`src/rtl/regfile_pkg.sv`:
```
// Shared definitions for the multi-port register file.
//   - state_e   : controller states (clear sequence, normal operation)
//   - Def*      : default parameter values for regfile_mp
//   - ByteW     : granularity of byte-enable merging
package regfile_pkg;

  typedef enum logic {
    StClear = 1'b0,
    StRun   = 1'b1
  } state_e;

  localparam int unsigned DefDataW = 32;
  localparam int unsigned DefAddrW = 5;
  localparam int unsigned DefNumRd = 2;

  localparam int unsigned ByteW = 8;

endpackage

```
`src/rtl/regfile_rd_port.sv`:
```
// One registered read port of regfile_mp.
// Ports:
//   clk, reset      : clock, asynchronous active-high reset
//   run             : high once the clear sequence has finished
//   rd_en, rd_addr  : read request and address for this port
//   mem             : storage array contents
//   wr_fire         : a qualified write happens on this edge
//   wr_addr/_data/_be : the qualified write, for write-first bypass
//   rd_data         : registered read data (latency 1)
module regfile_rd_port
  import regfile_pkg::*;
#(
  parameter int unsigned DATA_W = DefDataW,
  parameter int unsigned ADDR_W = DefAddrW,
  parameter int unsigned DEPTH  = 2 ** DefAddrW
) (
  input  logic                     clk,
  input  logic                     reset,
  input  logic                     run,
  input  logic                     rd_en,
  input  logic [ADDR_W-1:0]        rd_addr,
  input  logic [DATA_W-1:0]        mem [DEPTH],
  input  logic                     wr_fire,
  input  logic [ADDR_W-1:0]        wr_addr,
  input  logic [DATA_W-1:0]        wr_data,
  input  logic [DATA_W/ByteW-1:0]  wr_be,
  output logic [DATA_W-1:0]        rd_data
);

  localparam int unsigned BeW = DATA_W / ByteW;

  logic [DATA_W-1:0] merged;
  logic [DATA_W-1:0] rd_data_d, rd_data_q;

  // Write-first: a same-edge write to this address is merged byte by byte
  // over the stored value. Entry 0 is never cleared, so it is forced to zero.
  always_comb begin
    merged = mem[rd_addr];
    if (wr_fire && (wr_addr == rd_addr)) begin
      for (int unsigned b = 0; b < BeW; b++) begin
        if (wr_be[b]) merged[b*ByteW +: ByteW] = wr_data[b*ByteW +: ByteW];
      end
    end
    if (rd_addr == '0) merged = '0;
  end

  always_comb begin
    rd_data_d = rd_data_q;
    if (!run) begin
      rd_data_d = '0;
    end else if (rd_en) begin
      rd_data_d = merged;
    end
  end

  always_ff @(posedge clk or posedge reset) begin
    if (reset) begin
      rd_data_q <= '0;
    end else begin
      rd_data_q <= rd_data_d;
    end
  end

  assign rd_data = rd_data_q;

endmodule

```
`src/rtl/regfile_mp.sv`:
```
// Multi-read-port register file with byte-enable writes.
// After reset a clear sequence zeroes entries 1..DEPTH-1 (one per edge);
// entry 0 always reads as zero. ready rises once clearing is done.
// Ports:
//   clk, reset            : clock, asynchronous active-high reset
//   wr_en/addr/data/be    : single write port with byte enables
//   rd_en, rd_addr        : per-port read enables, packed addresses
//   rd_data               : packed registered read data, latency 1
//   ready                 : clear sequence finished, accesses accepted
module regfile_mp
  import regfile_pkg::*;
#(
  parameter int unsigned DATA_W = DefDataW,
  parameter int unsigned ADDR_W = DefAddrW,
  parameter int unsigned NUM_RD = DefNumRd
) (
  input  logic                     clk,
  input  logic                     reset,
  input  logic                     wr_en,
  input  logic [ADDR_W-1:0]        wr_addr,
  input  logic [DATA_W-1:0]        wr_data,
  input  logic [DATA_W/ByteW-1:0]  wr_be,
  input  logic [NUM_RD-1:0]        rd_en,
  input  logic [NUM_RD*ADDR_W-1:0] rd_addr,
  output logic [NUM_RD*DATA_W-1:0] rd_data,
  output logic                     ready
);

  localparam int unsigned DEPTH = 2 ** ADDR_W;
  localparam int unsigned BeW   = DATA_W / ByteW;

  state_e            state_d, state_q;
  logic [ADDR_W-1:0] clr_idx_d, clr_idx_q;
  logic              ready_d, ready_q;

  logic [DATA_W-1:0] mem_q [DEPTH];
  logic              run;
  logic              wr_fire;

  assign run     = (state_q == StRun);
  assign wr_fire = run && wr_en && (wr_addr != '0) && (wr_be != '0);

  always_comb begin
    state_d   = state_q;
    clr_idx_d = clr_idx_q;
    ready_d   = ready_q;
    unique case (state_q)
      StClear: begin
        clr_idx_d = clr_idx_q + 1'b1;
        if (clr_idx_q == ADDR_W'(DEPTH - 1)) begin
          state_d   = StRun;
          ready_d   = 1'b1;
          clr_idx_d = ADDR_W'(1);
        end
      end
      StRun: begin
        ready_d = 1'b1;
      end
      default: begin
        state_d = StClear;
      end
    endcase
  end

  always_ff @(posedge clk or posedge reset) begin
    if (reset) begin
      state_q   <= StClear;
      clr_idx_q <= ADDR_W'(1);
      ready_q   <= 1'b0;
    end else begin
      state_q   <= state_d;
      clr_idx_q <= clr_idx_d;
      ready_q   <= ready_d;
    end
  end

  // Storage is intentionally not reset; the clear sequence zeroes it.
  always_ff @(posedge clk) begin
    if (state_q == StClear) begin
      mem_q[clr_idx_q] <= '0;
    end else if (wr_fire) begin
      for (int unsigned b = 0; b < BeW; b++) begin
        if (wr_be[b]) mem_q[wr_addr][b*ByteW +: ByteW] <= wr_data[b*ByteW +: ByteW];
      end
    end
  end

  for (genvar p = 0; p < NUM_RD; p++) begin : g_rd
    regfile_rd_port #(
      .DATA_W (DATA_W),
      .ADDR_W (ADDR_W),
      .DEPTH  (DEPTH)
    ) u_rd_port (
      .clk     (clk),
      .reset   (reset),
      .run     (run),
      .rd_en   (rd_en[p]),
      .rd_addr (rd_addr[p*ADDR_W +: ADDR_W]),
      .mem     (mem_q),
      .wr_fire (wr_fire),
      .wr_addr (wr_addr),
      .wr_data (wr_data),
      .wr_be   (wr_be),
      .rd_data (rd_data[p*DATA_W +: DATA_W])
    );
  end

  assign ready = ready_q;

endmodule

```
`config.mk`:
```
export PLATFORM = asap7
export DESIGN_NAME = regfile_mp
export DESIGN_NICKNAME = d
export VERILOG_FILES = /design/src/rtl/regfile_pkg.sv /design/src/rtl/regfile_rd_port.sv /design/src/rtl/regfile_mp.sv
export SDC_FILE = /design/constraint.sdc
export NUM_CORES = 2
export LEC_CHECK = 0
export ABC_CLOCK_PERIOD_IN_PS = 405
export BUFFER_PORTS_ARGS = -buffer_cell BUFx2_ASAP7_75t_R
export CORE_MARGIN = 1.2
export CORE_UTILIZATION = 40
export CORNER = TC
export CTS_CLUSTER_DIAMETER = 20
export DETAILED_ROUTE_END_ITERATION = 8
export GPL_TIMING_DRIVEN = 1
export PLACE_DENSITY = 0.59
export REMOVE_ABC_BUFFERS = 1
export SKIP_LAST_GASP = 1
export SLEW_MARGIN = 20
export SYNTH_ARGS = -nofsm -noshare
export SYNTH_HDL_FRONTEND = slang
export SYNTH_SLANG_ARGS = --single-unit
```
`constraint.sdc`:
```
# times in ps, capacitances in fF
create_clock -name clk -period 405 [get_ports clk]
set_clock_uncertainty 15 [all_clocks]
set_input_delay 81 -clock clk [delete_from_list [all_inputs] [get_ports clk]]
set_output_delay 81 -clock clk [all_outputs]
set_load 3 [all_outputs]
```
==> run metrics <==
first-pass GRT wire length 41.7 mm; drt pass-1 iters 6; CTS H-tree lvls 2; warning count from the yosys run 1; nature of the critical path startpoint flip-flop; Worst Tran Pin Value 225 ps; clk buf depth 3; worst reg-to-reg setup slack -1 ps; syn_area_per_cell 0.134 µm²; Total Wirelength 30.8 mm; DRC 0; violated checks setup timing; TritonCTS clock tree built; outcome finished, violations left; Final Hold Viols 0; area of the multi-input gates 488 µm²; Final Max Tran Viols 0; fin worst setup slack -1.22 ps; Initial DRC Count 1714; largest net degree at the start of global routing 79; net switching share of the total power 26.4%; Leak 0.871 µW; worst-skew pair later-pin latency 104 ps; Vert. Die Dim 49.5 µm; largest fanout on the critical path 54; Tmin final 406 ps; Period Utilization, post-route 100%; share of post-route cells with drive strength above 1 32.5%; final net count 6820; register area share after synthesis 36.7%; Seq cells post-synth 1095; Hold Path Class input port to flip-flop; CTS clk-pin slew, worst paths 19 ps; full die area 2450 µm²; final setup TNS -1.22 ps; total CTS buffers 61; Fmax 2460 MHz; NetSw 2150 µW; Commonest cells post-synth DFFHQNx1 (1024), OAI22x1 (990), NAND2x1 (639); I/O pin cnt 121; classification of the worst setup path flip-flop to flip-flop; core area 2190 µm²; PostCTS Resize Cnt 0; Inserted Diodes 0; Main synth FF type DFFHQNx1; Crit Reg-Reg Endpoint g_rd[1].u_rd_port.rd_data[29]; Seq pwr share 44.0%; max_slew headroom 29.6%; Filler cells 10600; Storage cell area 326 µm²; routability cong. 0.622; Die Wd 49.5 µm; Worst Hold Path EP mem_q[277]; total global-route track usage 14.4%; Worst EP required 479 ps; Async SR Flop Fraction 6.48%; cell count after synthesis 6618; Critical Path AT 480 ps; worst hold start wr_data[21]; area share of the largest cell type after synthesis 33.7%; vias in the first global route 59100; DP HPWL 21.0 mm; largest cells by area after synthesis DFFHQNx1 (34%), OAI22x1 (16%), NAND2x1 (6.3%); num rows 173; Routed Antenna Nets 0; CTS Sinks 1095; Reg-to-Reg Start run; hold depth 3; R2R cell count 6; internal power 6000 µW; vias per cell 9.87; Synth Cell Area 886 µm²; Distinct cells, synth 47; Comb power frac 17.6%; gr ovfl total 0; Non-Filler Instances 7247; Peak supply drop 5.01 mV; Clock Tree Root BUFx16f; PortBufs 120; Initial Utilization 40.4%; Cells after DPL 7093; Area Overhead vs Synth 8.54%; Critical Path End Type flip-flop; Max-cap violations 0; Yosys top cell by area DFFHQNx1; Setup violations, final 1; wire length per cell after detailed routing 4.25 µm; RSZ-0062 raised after global routing true; clock power share 38.3%; top-count cell post-synth DFFHQNx1; Via Count 71500; Power Density 8470 nW/µm²; crit path from run
## sequential cells by signal (all words and copies together), names as in the netlist
register / count
clr_idx_q: 5
ready: 1
mem_q: 1024
g_rd.u_rd_port.rd_data: 64
run: 1
## repair_timing
item                                   CTS  global route
hold buffers                            38             0
setup endpoints to repair                0            52
endpoints found under the hold margin   94             0
setup buffers                            0             3
## power groups by stage
| stage | clock (µW) | combinational (µW) | sequential [µW] |
|---|---|---|---|
| global route | 3210 | 1480 | 3590 |
| detailed placement | 0 | 1410 | 3690 |
| CTS | 3120 | 1420 | 3590 |
| floorplan | 0 | 971 | 3670 |
| finish | 3120 | 1440 | 3590 |
| global placement | 0 | 1400 | 3690 |
## placed cells by master (no fill, tap or decap), drive strengths merged, types with 10 or more instances in the layout
master	Yosys	routed
OA21	264	264
AOI22	47	47
OR3	88	88
OR4	57	57
OR5	54	54
AO222	57	57
AOI211	32	32
DFFASRHQN	71	71
AO22	14	14
OAI21	30	30
OAI22	990	990
OA31	31	31
OA211	479	479
AO21	622	622
BUF	655	765
AND3	66	66
NOR2	223	223
INV	484	500
OA22	10	10
TIEHI	1	71
AO32	89	89
NAND2	643	643
OR2	63	63
DFFHQN	1024	1024
AND2	458	458
## stage by stage
stage | utilization, % | instance area (µm²) | total power (µW) | hold WS, ps | setup slack [ps]
after floorplan | - | 838 | 4640 | 36.2 | -630
after global placement | 42.1 | 923 | 5090 | 36.8 | -16.4
after detailed placement | 42.1 | 923 | 5100 | 37.4 | -17.8
after CTS | 43.8 | 961 | 8130 | 0.548 | 5.34
after global routing | 43.8 | 962 | 8280 | 7.40 | -2.32
final | 43.8 | 962 | 8150 | 15.7 | -1.22
## cells by family after synthesis
logic type	Yosys count	share of synthesized area, %
other cells	1	0.00494
compound gates	2700	37.7
xor+xnor	12	0.217
buf+inv	1139	8.18
simple gates	1671	17.1
flops	1095	36.7
## critical path, stage by stage, from the launching register on
cell and delay, ps:
DFFASRHQNx1 64, BUFx6f 41, NOR2x1 51, BUFx3 42
AND2x2 38, OR5x1 45, OA211x2 40
## worst max-delay path by stage
stage	end	slack, ps
2_1_floorplan	g_rd[0].u_rd_port.rd_data[16]	-630
3_3_place_gp	mem_q[532]	-16
3_5_place_dp	mem_q[627]	-18
4_1_cts	mem_q[659]	5
5_1_grt	mem_q[18]	-2
6_report	g_rd[1].u_rd_port.rd_data[29]	-1
## layer usage
| metal | up-vias | global-route usage, % | wire [µm] |
|---|---|---|---|
| M6 | 0 | 0 | 6 |
| M4 | 628 | 4.86 | 4320 |
| M7 | - | 0 | 0 |
| M5 | 8 | 3.33 | 1090 |
| M1 | 24200 | - | - |
| M2 | 40600 | 33.2 | 10800 |
| M3 | 6088 | 29.0 | 14700 |
## layout make-up
class                      count  area share (%)
clock buffer                  97            3.59
timing repair buffer         668            7.81
sequential                  1095            33.8
inverter                     484            2.23
clock inverter                16           0.138
tap                          433            1.31
multi-input combinational   4383            50.7
tie                           71           0.323
Note: power is estimated with default switching activity, not from simulation.
